$ cat src/rtl/mult_pkg.sv
// Shared constants and types for the shift-add multiplier controller/datapath pair.
package mult_pkg;

  localparam int unsigned DEF_WIDTH = 8;
  localparam int unsigned PROD_W    = 2 * DEF_WIDTH;

  typedef enum logic [1:0] {
    ST_IDLE = 2'd0,
    ST_RUN  = 2'd1,
    ST_DONE = 2'd2
  } mult_state_e;

  // Step counter must be able to hold WIDTH itself.
  function automatic int unsigned cnt_w(input int unsigned w);
    return $clog2(w + 1);
  endfunction

endpackage

$ cat src/rtl/mult_step_counter.sv
// Step counter for the shift-add multiplier: cleared on init, advances per accepted step,
// flags the step that completes the multiply.
module mult_step_counter
  import mult_pkg::*;
#(
  parameter int unsigned WIDTH = DEF_WIDTH,
  parameter int unsigned CNT_W = cnt_w(WIDTH)
) (
  input  logic clk,
  input  logic reset,
  input  logic clr,
  input  logic en,
  output logic term_c
);

  logic [CNT_W-1:0] cnt_q;
  logic [CNT_W-1:0] cnt_d;

  always_comb begin
    cnt_d = cnt_q;
    if (clr) begin
      cnt_d = '0;
    end else if (en) begin
      cnt_d = cnt_q + CNT_W'(1);
    end
  end

  always_ff @(posedge clk) begin
    if (reset) begin
      cnt_q <= '0;
    end else begin
      cnt_q <= cnt_d;
    end
  end

  assign term_c = en & (cnt_q == CNT_W'(WIDTH - 1));

endmodule

$ cat src/rtl/multiplier_datapath.sv
// Shift-add multiplier datapath: loads operands on init, one conditional add and shift per SR
// while busy, raises done after WIDTH steps and holds the product.
module multiplier_datapath
  import mult_pkg::*;
#(
  parameter int unsigned WIDTH = DEF_WIDTH,
  parameter int unsigned CNT_W = cnt_w(WIDTH)
) (
  input  logic               clock,
  input  logic               reset,
  input  logic               init,
  input  logic               SR,
  input  logic [WIDTH-1:0]   multiplicand,
  input  logic [WIDTH-1:0]   multiplier,
  output logic [2*WIDTH-1:0] product,
  output logic               busy,
  output logic               done,
  output logic               lsb
);

  localparam int unsigned P_W = 2 * WIDTH;

  mult_state_e    state_q, state_d;
  logic [P_W-1:0]   a_q, a_d;
  logic [WIDTH-1:0] b_q, b_d;
  logic [P_W-1:0]   p_q, p_d;
  logic             busy_q, busy_d;
  logic             done_q, done_d;
  logic             step_en;
  logic             term_c;

  // init wins over SR, and SR only counts while an operation is in flight.
  assign step_en = SR & busy_q & ~init;

  mult_step_counter #(
    .WIDTH (WIDTH),
    .CNT_W (CNT_W)
  ) u_step_counter (
    .clk    (clock),
    .reset  (reset),
    .clr    (init),
    .en     (step_en),
    .term_c (term_c)
  );

  always_comb begin
    state_d = state_q;
    a_d     = a_q;
    b_d     = b_q;
    p_d     = p_q;
    if (init) begin
      a_d     = P_W'(multiplicand);
      b_d     = multiplier;
      p_d     = '0;
      state_d = ST_RUN;
    end else if (step_en) begin
      if (b_q[0]) begin
        p_d = p_q + a_q;
      end
      a_d = a_q << 1;
      b_d = b_q >> 1;
      if (term_c) begin
        state_d = ST_DONE;
      end
    end
    busy_d = (state_d == ST_RUN);
    done_d = (state_d == ST_DONE);
  end

  always_ff @(posedge clock) begin
    if (reset) begin
      state_q <= ST_IDLE;
      a_q     <= '0;
      b_q     <= '0;
      p_q     <= '0;
      busy_q  <= 1'b0;
      done_q  <= 1'b0;
    end else begin
      state_q <= state_d;
      a_q     <= a_d;
      b_q     <= b_d;
      p_q     <= p_d;
      busy_q  <= busy_d;
      done_q  <= done_d;
    end
  end

  assign product = p_q;
  assign busy    = busy_q;
  assign done    = done_q;
  assign lsb     = b_q[0];

endmodule

$ cat config.mk
export PLATFORM = asap7
export DESIGN_NAME = multiplier_datapath
export DESIGN_NICKNAME = d
export VERILOG_FILES = /design/src/rtl/mult_pkg.sv /design/src/rtl/mult_step_counter.sv /design/src/rtl/multiplier_datapath.sv
export SDC_FILE = /design/constraint.sdc
export NUM_CORES = 1
export LEC_CHECK = 0
export ABC_AREA = 0
export BUFFER_PORTS_ARGS = -buffer_cell BUFx4_ASAP7_75t_R
export CAP_MARGIN = 20
export CELL_PAD_IN_SITES_DETAIL_PLACEMENT = 1
export CELL_PAD_IN_SITES_GLOBAL_PLACEMENT = 2
export CORE_MARGIN = 1.2
export CORE_UTILIZATION = 35
export CORNER = BC
export DETAILED_ROUTE_END_ITERATION = 16
export PLACE_DENSITY = 0.76
export SETUP_SLACK_MARGIN = 10.0
export SYNTH_ARGS = -nofsm -noshare
export SYNTH_HDL_FRONTEND = slang
export SYNTH_SLANG_ARGS = --single-unit
$ cat constraint.sdc
# times in ps, capacitances in fF
create_clock -name clock -period 270 [get_ports clock]
set_input_delay 54 -clock clock [delete_from_list [all_inputs] [get_ports clock]]
set_output_delay 54 -clock clock [all_outputs]
set_load 0.5 [all_outputs]
; ---- Word level (Yosys, flattened, before mapping)
; Index checks and enable logic that the tools add are counted.
; Widths: inputs -> output; s select.
[op_classes]
muxes = 7
n_div = 0
shift = 0
mul = 0
reduce_logical = 3
order_cmp = 0
bitwise = 4
n_eq_ne = 3
add_sub_neg = 2
[op_table]
columns = op, n
row1 = $mux 8, 4
row2 = $add 16x16->16, 1
row3 = $mux 2, 3
row4 = $add 4x1->4 const B, 1
row5 = $eq 4x3->1 const B, 1
row6 = $and 1x1->1, 3
row7 = $eq 2x1->1 const B, 1
row8 = $eq 2x2->1 const B, 1
row9 = $reduce_and 2->1, 1
row10 = $reduce_bool 2->1, 1
row11 = $reduce_or 2->1, 1
row12 = $not 1->1, 1
[totals]
register_bits = 48
output_inout_bits = 19
mem_bits_rw = 0
latchBits = 0
word_cells = 27
mem_count = 0
romBits = 0
input_bits = 20

; ---- Depth between registers and ports, before layout
; Gate-level depths: netlist of run 1.
[logic_depth]
depth_word = 7
ltp_mapped = 10
mapped_depth_nobuf = 9

; ---- Modules after synthesis
; A second synthesis of run 1 with hierarchy kept.
[hier_totals]
hier_cells = 400
area_unflattened_um2 = 49.587
[modules_own_cells]
columns = mod, seq_area_each_um2, cells_per_inst, instances, area_per_inst_um2
row1 = multiplier_datapath, 12.830, 379, 1, 46.539
row2 = mult_step_counter, 1.166, 21, 1, 3.047

; ---- Worst setup path after synthesis of run 1
; Ideal clock, no wire load.
[synth_timing]
kind = register to register
from = register a_q[0]
to = register p_q[6] (netlist: product[6])
synth_period_minus_slack_ps = 234.1
path_buffers = 1
setup_slack_ps = 35.9
t_arrival_ps = 219.1
setup_time_ps = 15.0
required_ps = 255.0
stages_incl_launch_ff = 11
path_cell_list = DFFHQNx1 BUFx3 NOR2x1 FAx1 MAJx2 OA221x2 NOR2x1 XNOR2x2 AND2x2 XNOR2x2 AND2x2
[synth_between]
elab_chain_len = 1
[synth_lines]
columns = element, line
row1 = "start, declared", multiplier_datapath.sv:24  ; logic [P_W-1:0] a_q, a_d;
row2 = "start signal, assigned", multiplier_datapath.sv:73  ; a_q <= '0;
row3 = "start signal, assigned", multiplier_datapath.sv:80  ; a_q <= a_d;
row4 = $add 16x16->16, multiplier_datapath.sv:58  ; p_d = p_q + a_q;
row5 = "end signal, assigned", multiplier_datapath.sv:82  ; p_q <= p_d;
row6 = "end, declared", multiplier_datapath.sv:26  ; logic [P_W-1:0] p_q, p_d;
; Every way passes these cells.
; A chain may end at the register's enable or synchronous reset.

; ---- Worst setup path in the final report of run 1
[layout_timing]
from = register p_q[0] (netlist: product[0])
to = register p_q[6] (netlist: product[6])
[layout_between]
elab_chain_len = 1
[layout_lines]
columns = element, line
row1 = $add 16x16->16, multiplier_datapath.sv:58
; Every way passes these cells.

==> flow_metrics.env, run 1 <==
export IMPL_routedWlPerCell_um=2.01
export IMPL_drive_above_1_share_pct=42.0
export IMPL_cpPeakStageDelay_ps=52
export IMPL_max_slew_margin_rel_pct=74.1
export IMPL_cts_buffers=5
export IMPL_holdCritPathClass="primary input to flip-flop"
export IMPL_min_period_ps=238
export IMPL_cts_htree_levels=2
export IMPL_grt_pass1_vias=3237
export IMPL_period_share_pct=88.0
export IMPL_grt_overflow=0
export IMPL_rr_startpoint="product[0]"
export IMPL_holdPathEnd="b_q[7]"
export IMPL_fp_dieH_um=14.1
export IMPL_vias=3360
export IMPL_routed_via_density=6.77
export IMPL_ys_types=46
export IMPL_place_area_um2=52.6
export IMPL_track_usage_pct=6.48
export IMPL_ys_flop_type="DFFHQNx1"
export IMPL_clk_latency_ps=45
export IMPL_route_m3_wl_um=462
export IMPL_ctsResizeCount=0
export IMPL_timing_rr_end="product[6]"
export IMPL_fill_cells=819
export IMPL_ant_nets=0
export IMPL_crit_chain="NOR2x1 -> FAx1 -> MAJx2 -> OA221x2 -> NOR2x1 -> XNOR2x2 -> AND2x2 -> XNOR2x2 -> AND2x2"
export IMPL_crit_family="simple AND/OR/NAND/NOR gates"
export IMPL_grt_max_degree=26
export IMPL_start_util_pct=36.3
export IMPL_cp_start_kind="flip-flop"
export IMPL_syn_num_nets=406
export IMPL_topRoutingLayerUsed="M5"
export IMPL_drv_cap=0
export IMPL_rsz0062_at_grt="false"
export IMPL_r2r_cells=9
export IMPL_setup_tns_final_ps=0
export IMPL_drt_m2_wl_um=452
export IMPL_timing_fmax_mhz=4210
export IMPL_clockRootBuffer="BUFx4"
export IMPL_wl_m4_um=54
export IMPL_worstPathMaxFanout=5
export IMPL_cts_tree="built"
export IMPL_first_pass_iters=4
export IMPL_async_reset_ff_share_pct=0
export IMPL_r2r_slack_ps=32
export IMPL_ctsHoldBuffers=0
export IMPL_core_um2=132
export IMPL_wirelength_um=999
export IMPL_final_nets=433
export IMPL_dp_hpwl_um=750
export IMPL_clk_path_buf_depth=2
export IMPL_syn2layout_area_growth_pct=10.9
export IMPL_cp_slowest_cell="DFFHQNx1"
export IMPL_diodes=0
export IMPL_p_leak_nw=35.7
export IMPL_final_hold_violation_count=0
export IMPL_fin_area_um2=53.2
export IMPL_gp_congestion=0.527
export IMPL_path_clk_slew_ps=21
export IMPL_num_io_pins=39
export IMPL_status="finished, final reports clean"
export IMPL_p_per_area_nw_per_um2=9650
export IMPL_endpoint_kind="flip-flop"
export IMPL_hold_start="reset"
export IMPL_fin_worst_skew_ps=2.79
export IMPL_cp_arrival_ps=277
export IMPL_seq_area_frac_synth_pct=29.2
export IMPL_cts_setup_buffers=0
export IMPL_syn_area_um2=48.0
export IMPL_crit_buf_inv=0
export IMPL_dieArea_um2=199
export IMPL_portBuffers=38
export IMPL_clock_sinks=48
export IMPL_worst_slew_pin_slew_ps=82.8
export IMPL_drt_iter0_drc=112
export IMPL_die_x_um=14.1
export IMPL_finalMaxSlewViolations=0
export IMPL_num_rows=42
export IMPL_setup_viol=0
export IMPL_drcViolationCount=0
export IMPL_ys_warnings_count=1
export IMPL_crit_required_ps=310
export IMPL_hold_depth=2
export IMPL_grt_pass1_wl_mm=1.62
export IMPL_ir_worst_vdd_mv=2.44
export IMPL_synthCells=385
export IMPL_postSynthAreaPerCell_um2=0.125
export IMPL_synth_seq_cells=48
export IMPL_path_class="flip-flop to flip-flop"
## cells by family after synthesis
kind of cell | Yosys count | share of synthesized area (%)
compound gates | 99 | 23.8
simple gates | 133 | 25.4
flops | 48 | 29.2
buf+inv | 69 | 9.81
xor+xnor | 27 | 9.24
fa+ha+maj | 9 | 2.61
## worst max path at each step
| stage | from | end | slack [ps] | cells past startpoint |
|---|---|---|---|---|
| after CTS | product[0] | product[6] | 32 | 9 |
| final | product[0] | product[6] | 32 | 9 |
| after detailed placement | init | product[15] | 22 | 8 |
| after global placement | init | product[15] | 24 | 8 |
| after floorplan | a_q[0] | product[6] | 36 | 10 |
| after global routing | product[0] | product[10] | 25 | 9 |
## power breakdown
group          switching, mW  internal, mW
clock                 0.0954        0.0490
sequential           0.00899         0.275
combinational         0.0390        0.0462
total                  0.143         0.370
## metrics by stage
step | power [mW] | setup WS [ps] | util [%] | std cells | hold WS [ps]
floorplan | 0.364 | 35.9 | - | 385 | 42.0
global placement | 0.380 | 23.9 | 39.7 | 489 | 44.4
detailed placement | 0.380 | 21.9 | 39.7 | 489 | 45.5
CTS | 0.518 | 32.5 | 40.2 | 496 | 18.9
global route | 0.532 | 24.6 | 40.2 | 496 | 17.6
finish | 0.514 | 32.4 | 40.2 | 496 | 20.4
## state kept, by name, summed over array words and instances (netlist names)
register and flops:
a_q 16, b_q 8, busy 1, done 1, product 16, state_q 2, u_step_counter.cnt_q 4
## cell usage after synthesis, types with 8 or more instances
cell	instances	area [µm²]
DFFHQNx1	48	14.0
AND2x2	37	3.24
INVx1	33	1.44
AO21x1	29	2.54
NAND2x1	28	2.45
OA211x2	18	2.10
AND3x1	17	1.49
OAI21x1	16	1.87
BUFx2	14	1.02
NOR2x1	13	1.14
XNOR2x2	13	2.08
BUFx3	12	1.05
OR3x1	12	1.05
AOI21x1	9	1.05
MAJx2	8	1.05
## routing by layer
layer  track usage, %  up-vias
M2               15.4     1858
M4               1.77       26
M1                  -     1343
M5               2.25        0
M3               12.2      133
M6                  0        0
M7                  0        -
## layout make-up
cell class	instances	area [µm²]	area share [%]
clock buffers	5	0.510	0.959
clock inverters	2	0.146	0.274
inverters	35	1.56	2.93
multi-input cells	268	29.3	55.0
flip-flops and latches	48	14.0	26.3
well taps	84	2.45	4.60
repair buffers	54	5.28	9.92
## cells in the final DEF, fill, tap and decap left out, drive strengths merged, types with 7 or more instances in the layout
| master | n |
|---|---|
| AND2 | 39 |
| AND3 | 18 |
| AND4 | 7 |
| AO21 | 30 |
| AOI21 | 9 |
| BUF | 59 |
| DFFHQN | 48 |
| INV | 37 |
| MAJ | 8 |
| NAND2 | 28 |
| NOR2 | 13 |
| OA21 | 7 |
| OA211 | 18 |
| OAI21 | 16 |
| OR3 | 14 |
| XNOR2 | 16 |
| XOR2 | 11 |
## worst reg2reg max path, stage by stage, from the launching register on
cell and delay [ps]:
DFFHQNx1 52, NOR2x1 16, FAx1 22, MAJx2 27, OA221x2 28, NOR2x1 14
XNOR2x2 26, AND2x2 14, XNOR2x2 20, AND2x2 14
Note: power is estimated with default switching activity, not from simulation.
==> inputs of run 2 (changes only) <==
PLACE_DENSITY = 0.73   (was 0.76)
==> run 2 against run 1 <==
Hold slack better by 0.55 ps. Highest routed layer unchanged. Via count fell by 2.3%. Non-clock buffer count stayed put. Clock skew shrank 0.38 ps. Largest cell class unchanged. Combinational power is 0.8% lower. Critical path type unchanged. Critical endpoint is now product[12]. Register-to-register slack is essentially flat. Fmax is 0.35% higher. Clock power down 6%.
==> flow_metrics.env, run 2 (synthesis gave the netlist of run 1 again) <==
export IMPL_final_core_util_pct=40.2
export IMPL_grt_overflow=0
export IMPL_drv_cap=0
export IMPL_ctsHoldBuffers=0
export IMPL_dieArea_um2=199
export IMPL_final_hold_violation_count=0
export IMPL_portBuffers=38
export IMPL_ctsResizeCount=0
export IMPL_num_rows=42
export IMPL_clockRootBuffer="BUFx4"
export IMPL_rsz0062_at_grt="false"
export IMPL_ir_worst_vdd_mv=2.58
export IMPL_hold_start="reset"
export IMPL_wirelength_um=987
export IMPL_cp_start_kind="flip-flop"
export IMPL_clock_sinks=48
export IMPL_final_cell_mix="48 x DFFHQNx1, 43 x BUFx4, 37 x AND2x2"
export IMPL_whs_ps=21.0
export IMPL_holdCritPathClass="primary input to flip-flop"
export IMPL_num_io_pins=39
export IMPL_grt_max_degree=26
export IMPL_crit_buf_inv=0
export IMPL_diodes=0
export IMPL_routed_via_density=6.63
export IMPL_routedWlPerCell_um=1.99
export IMPL_cp_arrival_ps=274
export IMPL_p_per_area_nw_per_um2=9500
export IMPL_cts_setup_buffers=0
export IMPL_ant_nets=0
export IMPL_core_um2=132
export IMPL_timing_rr_end="product[12]"
export IMPL_status="finished, final reports clean"
export IMPL_cts_tree="built"
export IMPL_clk_path_buf_depth=2
export IMPL_cpPeakStageDelay_ps=52
export IMPL_grt_pass1_wl_mm=1.60
export IMPL_cp_slowest_cell="DFFHQNx1"
export IMPL_timing_fmax_mhz=4220
export IMPL_multi_input_area_um2=29.3
export IMPL_crit_required_ps=307
export IMPL_clk_latency_ps=44
export IMPL_cts_buffers=5
export IMPL_die_x_um=14.1
export IMPL_drt_iter0_drc=63
export IMPL_fin_worst_skew_ps=2.40
export IMPL_mostFrequentLayoutCell="DFFHQNx1"
export IMPL_setup_viol=0
export IMPL_r2r_cells=9
export IMPL_drive_above_1_share_pct=41.8
export IMPL_track_usage_pct=6.37
export IMPL_min_period_ps=237
export IMPL_first_pass_iters=4
export IMPL_crit_family="compound AO/OA/AOI/OAI gates"
export IMPL_endpoint_kind="flip-flop"
export IMPL_fill_cells=820
export IMPL_setup_tns_final_ps=0
export IMPL_rr_startpoint="product[0]"
export IMPL_vias=3284
export IMPL_p_leak_nw=35.6
export IMPL_dp_hpwl_um=745
export IMPL_regArea_um2=14.0
export IMPL_finalMaxSlewViolations=0
export IMPL_grt_pass1_vias=3298
export IMPL_path_class="flip-flop to flip-flop"
export IMPL_worst_slew_pin_slew_ps=80.0
export IMPL_syn2layout_area_growth_pct=10.8
export IMPL_fp_dieH_um=14.1
export IMPL_final_nets=433
export IMPL_r2r_slack_ps=33
export IMPL_period_share_pct=87.7
export IMPL_worstPathMaxFanout=5
export IMPL_holdPathEnd="done"
export IMPL_gp_congestion=0.537
export IMPL_max_slew_margin_rel_pct=75.0
export IMPL_cts_htree_levels=2
export IMPL_path_clk_slew_ps=20
export IMPL_drcViolationCount=0
export IMPL_start_util_pct=36.3
export IMPL_hold_depth=2
export IMPL_crit_chain="NOR2x1 -> FAx1 -> MAJx2 -> OA221x2 -> NOR2x1 -> AO21x1 -> XNOR2x1 -> AND4x1 -> AO21x1"
## run 2: cell count changes in the layout (fill, tap and decap cells not counted), sizes merged
cell,delta
INV,-1
## run 2: stage by stage
step | worst slack [ps] | area (µm²) | instances | total power, mW
floorplan | 35.9 | 48.0 | 385 | 0.364
global placement | 31.9 | 52.6 | 489 | 0.380
global route | 25.3 | 53.1 | 495 | 0.523
CTS | 33.3 | 53.1 | 495 | 0.512
detailed placement | 29.5 | 52.6 | 489 | 0.380
finish | 33.2 | 53.1 | 495 | 0.505
## run 2: area by class of cell
type                            count  area share, %
Multi-Input combinational cell    268           55.1
Inverter                           35           2.94
Timing Repair Buffer               54           9.93
Clock inverter                      1          0.137
Sequential cell                    48           26.3
Tap cell                           84           4.61
Clock buffer                        5          0.960
## run 2: power by group
| group | internal [mW] | switching [mW] |
|---|---|---|
| clock | 0.0469 | 0.0893 |
| combinational | 0.0459 | 0.0386 |
| sequential | 0.275 | 0.00901 |
## run 2: worst max path at each step
stage | from | endpoint | slack, ps | cells after the start
4_1_cts | product[0] | product[6] | 33 | 9
6_report | product[0] | product[12] | 33 | 9
2_1_floorplan | a_q[0] | product[6] | 36 | 10
5_1_grt | product[3] | product[13] | 25 | 7
3_3_place_gp | product[0] | product[6] | 32 | 9
3_5_place_dp | product[0] | product[6] | 29 | 9
## run 2: metal layers
layer  track usage (%)  vias to the layer above  share of wire (%)  wire [µm]
M5                1.62                        0                2.4         24
M1                   -                     1344                  -          -
M3                12.1                      100                 46        454
M6                   0                        0                  0          0
M7                   0                        -                  0          0
M2                15.2                     1817                 45        449
M4                2.04                       23                6.0         59
## run 2: worst reg2reg max path: stages, from the launching register on
cell and delay, ps:
DFFHQNx1 52, NOR2x1 16, FAx1 22, MAJx2 27
OA221x2 28, NOR2x1 14, AO21x1 18, XNOR2x1 18
AND4x1 24, AO21x1 12
==> inputs of run 3 (changes only) <==
SYNTH_HIERARCHICAL = 1   (was default)
SYNTH_MINIMUM_KEEP_SIZE = 0   (was default)
==> run 3 against run 2 <==
Clock power up 4%. Die area up 2.8%. Critical path depth unchanged. Sequential cell count unchanged. Hold slack better by 4.5 ps. Utilization down 0.13 points. Global-route usage down 0.38 points.
==> flow_metrics.env, run 3 <==
export IMPL_status="finished, final reports clean"
export IMPL_synth_area_leaders="DFFHQNx1 28%, AND3x1 4.8%, NAND2x1 4.8%"
export IMPL_drive_above_1_share_pct=40.4
export IMPL_cp_start_kind="flip-flop"
export IMPL_seq_area_frac_synth_pct=28.2
export IMPL_setup_slack_ps=25.9
export IMPL_grt_pass1_vias=3362
export IMPL_p_per_area_nw_per_um2=9410
export IMPL_final_nets=447
export IMPL_die_x_um=14.3
export IMPL_syn_num_nets=421
export IMPL_worst_slew_pin_slew_ps=100
export IMPL_setup_viol=0
export IMPL_ys_flop_type="DFFHQNx1"
export IMPL_clk_path_buf_depth=2
export IMPL_clock_sinks=48
export IMPL_ir_worst_vdd_mv=2.76
export IMPL_multi_input_area_um2=30.8
export IMPL_fill_cells=852
export IMPL_drcViolationCount=0
export IMPL_ys_warnings_count=33
export IMPL_period_share_pct=90.4
export IMPL_p_leak_nw=36.2
export IMPL_first_pass_iters=3
export IMPL_num_rows=43
export IMPL_mostFrequentLayoutCell="DFFHQNx1"
export IMPL_ctsResizeCount=0
export IMPL_track_usage_pct=5.98
export IMPL_max_slew_margin_rel_pct=68.7
export IMPL_syn2layout_area_growth_pct=10.9
export IMPL_cp_arrival_ps=281
export IMPL_min_period_ps=244
export IMPL_crit_required_ps=307
export IMPL_dp_hpwl_um=758
export IMPL_grt_max_degree=41
export IMPL_wirelength_um=991
export IMPL_regArea_um2=14.0
export IMPL_synth_seq_cells=48
export IMPL_dieArea_um2=205
export IMPL_yosysTopAreaCellShare_pct=28.2
export IMPL_fin_worst_skew_ps=2.53
export IMPL_grt_overflow=0
export IMPL_cts_setup_buffers=0
export IMPL_timing_fmax_mhz=4100
export IMPL_portBuffers=38
export IMPL_place_ws_ps=24.2
export IMPL_routed_via_density=6.75
export IMPL_async_reset_ff_share_pct=0
export IMPL_routedWlPerCell_um=1.94
export IMPL_clk_latency_ps=45
export IMPL_place_area_um2=54.3
export IMPL_clockRootBuffer="BUFx4"
export IMPL_finalMaxSlewViolations=0
export IMPL_cts_tree="built"
export IMPL_cts_htree_levels=2
export IMPL_final_cell_mix="48 x DFFHQNx1, 43 x BUFx4, 37 x INVx1"
export IMPL_rsz0062_at_grt="false"
export IMPL_drv_cap=0
export IMPL_gp_congestion=0.543
export IMPL_diodes=0
export IMPL_vias=3456
export IMPL_start_util_pct=36.1
export IMPL_setup_tns_final_ps=0
export IMPL_yosys_top_cells_count="48 x DFFHQNx1, 37 x INVx1, 27 x AND3x1, 27 x NAND2x1, 25 x NOR2x1"
export IMPL_endpoint_kind="flip-flop"
export IMPL_holdCritPathClass="primary input to flip-flop"
export IMPL_fp_dieH_um=14.3
export IMPL_cts_buffers=5
export IMPL_path_class="flip-flop to flip-flop"
export IMPL_drt_iter0_drc=47
export IMPL_core_um2=137
export IMPL_synthCells=400
export IMPL_num_io_pins=39
export IMPL_synthMostInstantiatedCell="DFFHQNx1"
export IMPL_path_clk_slew_ps=21
export IMPL_whs_ps=25.5
export IMPL_fin_area_um2=55.0
export IMPL_worstPathMaxFanout=5
export IMPL_ant_nets=0
export IMPL_postSynthAreaPerCell_um2=0.124
export IMPL_syn_area_um2=49.6
export IMPL_grt_pass1_wl_mm=1.61
export IMPL_ctsHoldBuffers=0
export IMPL_ys_types=48
export IMPL_final_hold_violation_count=0
export IMPL_yosysTopAreaCell="DFFHQNx1"
## run 3: cell count changes after synthesis, sizes merged, moves of 3 or more
| cell | change |
|---|---|
| OR2 | +3 |
| INV | +3 |
| AND2 | -20 |
| OA211 | -12 |
| OA21 | +16 |
| AND3 | +11 |
| OR3 | +3 |
| NOR2 | +13 |
| AO21 | -7 |
## run 3: cell type report
| type | instances | area share [%] |
|---|---|---|
| clock buffers | 5 | 0.928 |
| clock inverters | 2 | 0.265 |
| flip-flops and latches | 48 | 25.5 |
| repair buffers | 55 | 9.76 |
| well taps | 86 | 4.56 |
| multi-input cells | 278 | 56.0 |
| inverters | 38 | 3.05 |
## run 3: cell families after synthesis
group	count (synthesis)	share of synthesized area, %
simple gates	142	26.3
compound gates	99	24.1
xor+xnor	27	8.94
flops	48	28.2
buf+inv	74	9.70
fa+ha+maj	10	2.79
## run 3: report_power, final
part | internal (mW) | switching, mW | total, mW
logic | 0.0478 | 0.0430 | 0.0909
registers | 0.275 | 0.00939 | 0.284
clock network | 0.0489 | 0.0931 | 0.142
total | 0.372 | 0.146 | 0.517
## run 3: metrics by stage
step / power [mW] / instances / utilization [%]
4_1_cts: 0.521 / 512 / 40.0
3_5_place_dp: 0.386 / 505 / 39.6
6_report: 0.517 / 512 / 40.0
3_3_place_gp: 0.386 / 505 / 39.6
5_1_grt: 0.532 / 512 / 40.0
2_1_floorplan: 0.369 / 400 / -
## run 3: path summary, 6_finish.rpt
path | startpoint | cells past startpoint | endpoint | slack [ps]
min | multiplier[7] | 3 | b_q[7] | 25
max | a_q[1] | 9 | product[12] | 26
min reg2reg | u_step_counter/cnt_q[2] | 1 | u_step_counter/cnt_q[2] | 44
max reg2reg | a_q[1] | 9 | product[12] | 26
## run 3: routing by layer
layer / track usage, % / part of all wire [%] / vias up / wire, µm
M2: 13.3 / 44 / 1925 / 432
M1: - / - / 1396 / -
M4: 1.85 / 5.4 / 27 / 54
M7: 0 / 0 / - / 0
M6: 0 / 0 / 0 / 0
M3: 12.1 / 48 / 108 / 480
M5: 1.71 / 2.3 / 0 / 23
## run 3: critical path: stages, from the launching register on
cell      delay (ps)
DFFHQNx1          48
INVx1             16
FAx1              23
MAJx2             27
OA221x2           28
OR4x1             24
AND2x2            17
XNOR2x1           17
NAND3x1           15
AND3x2            22
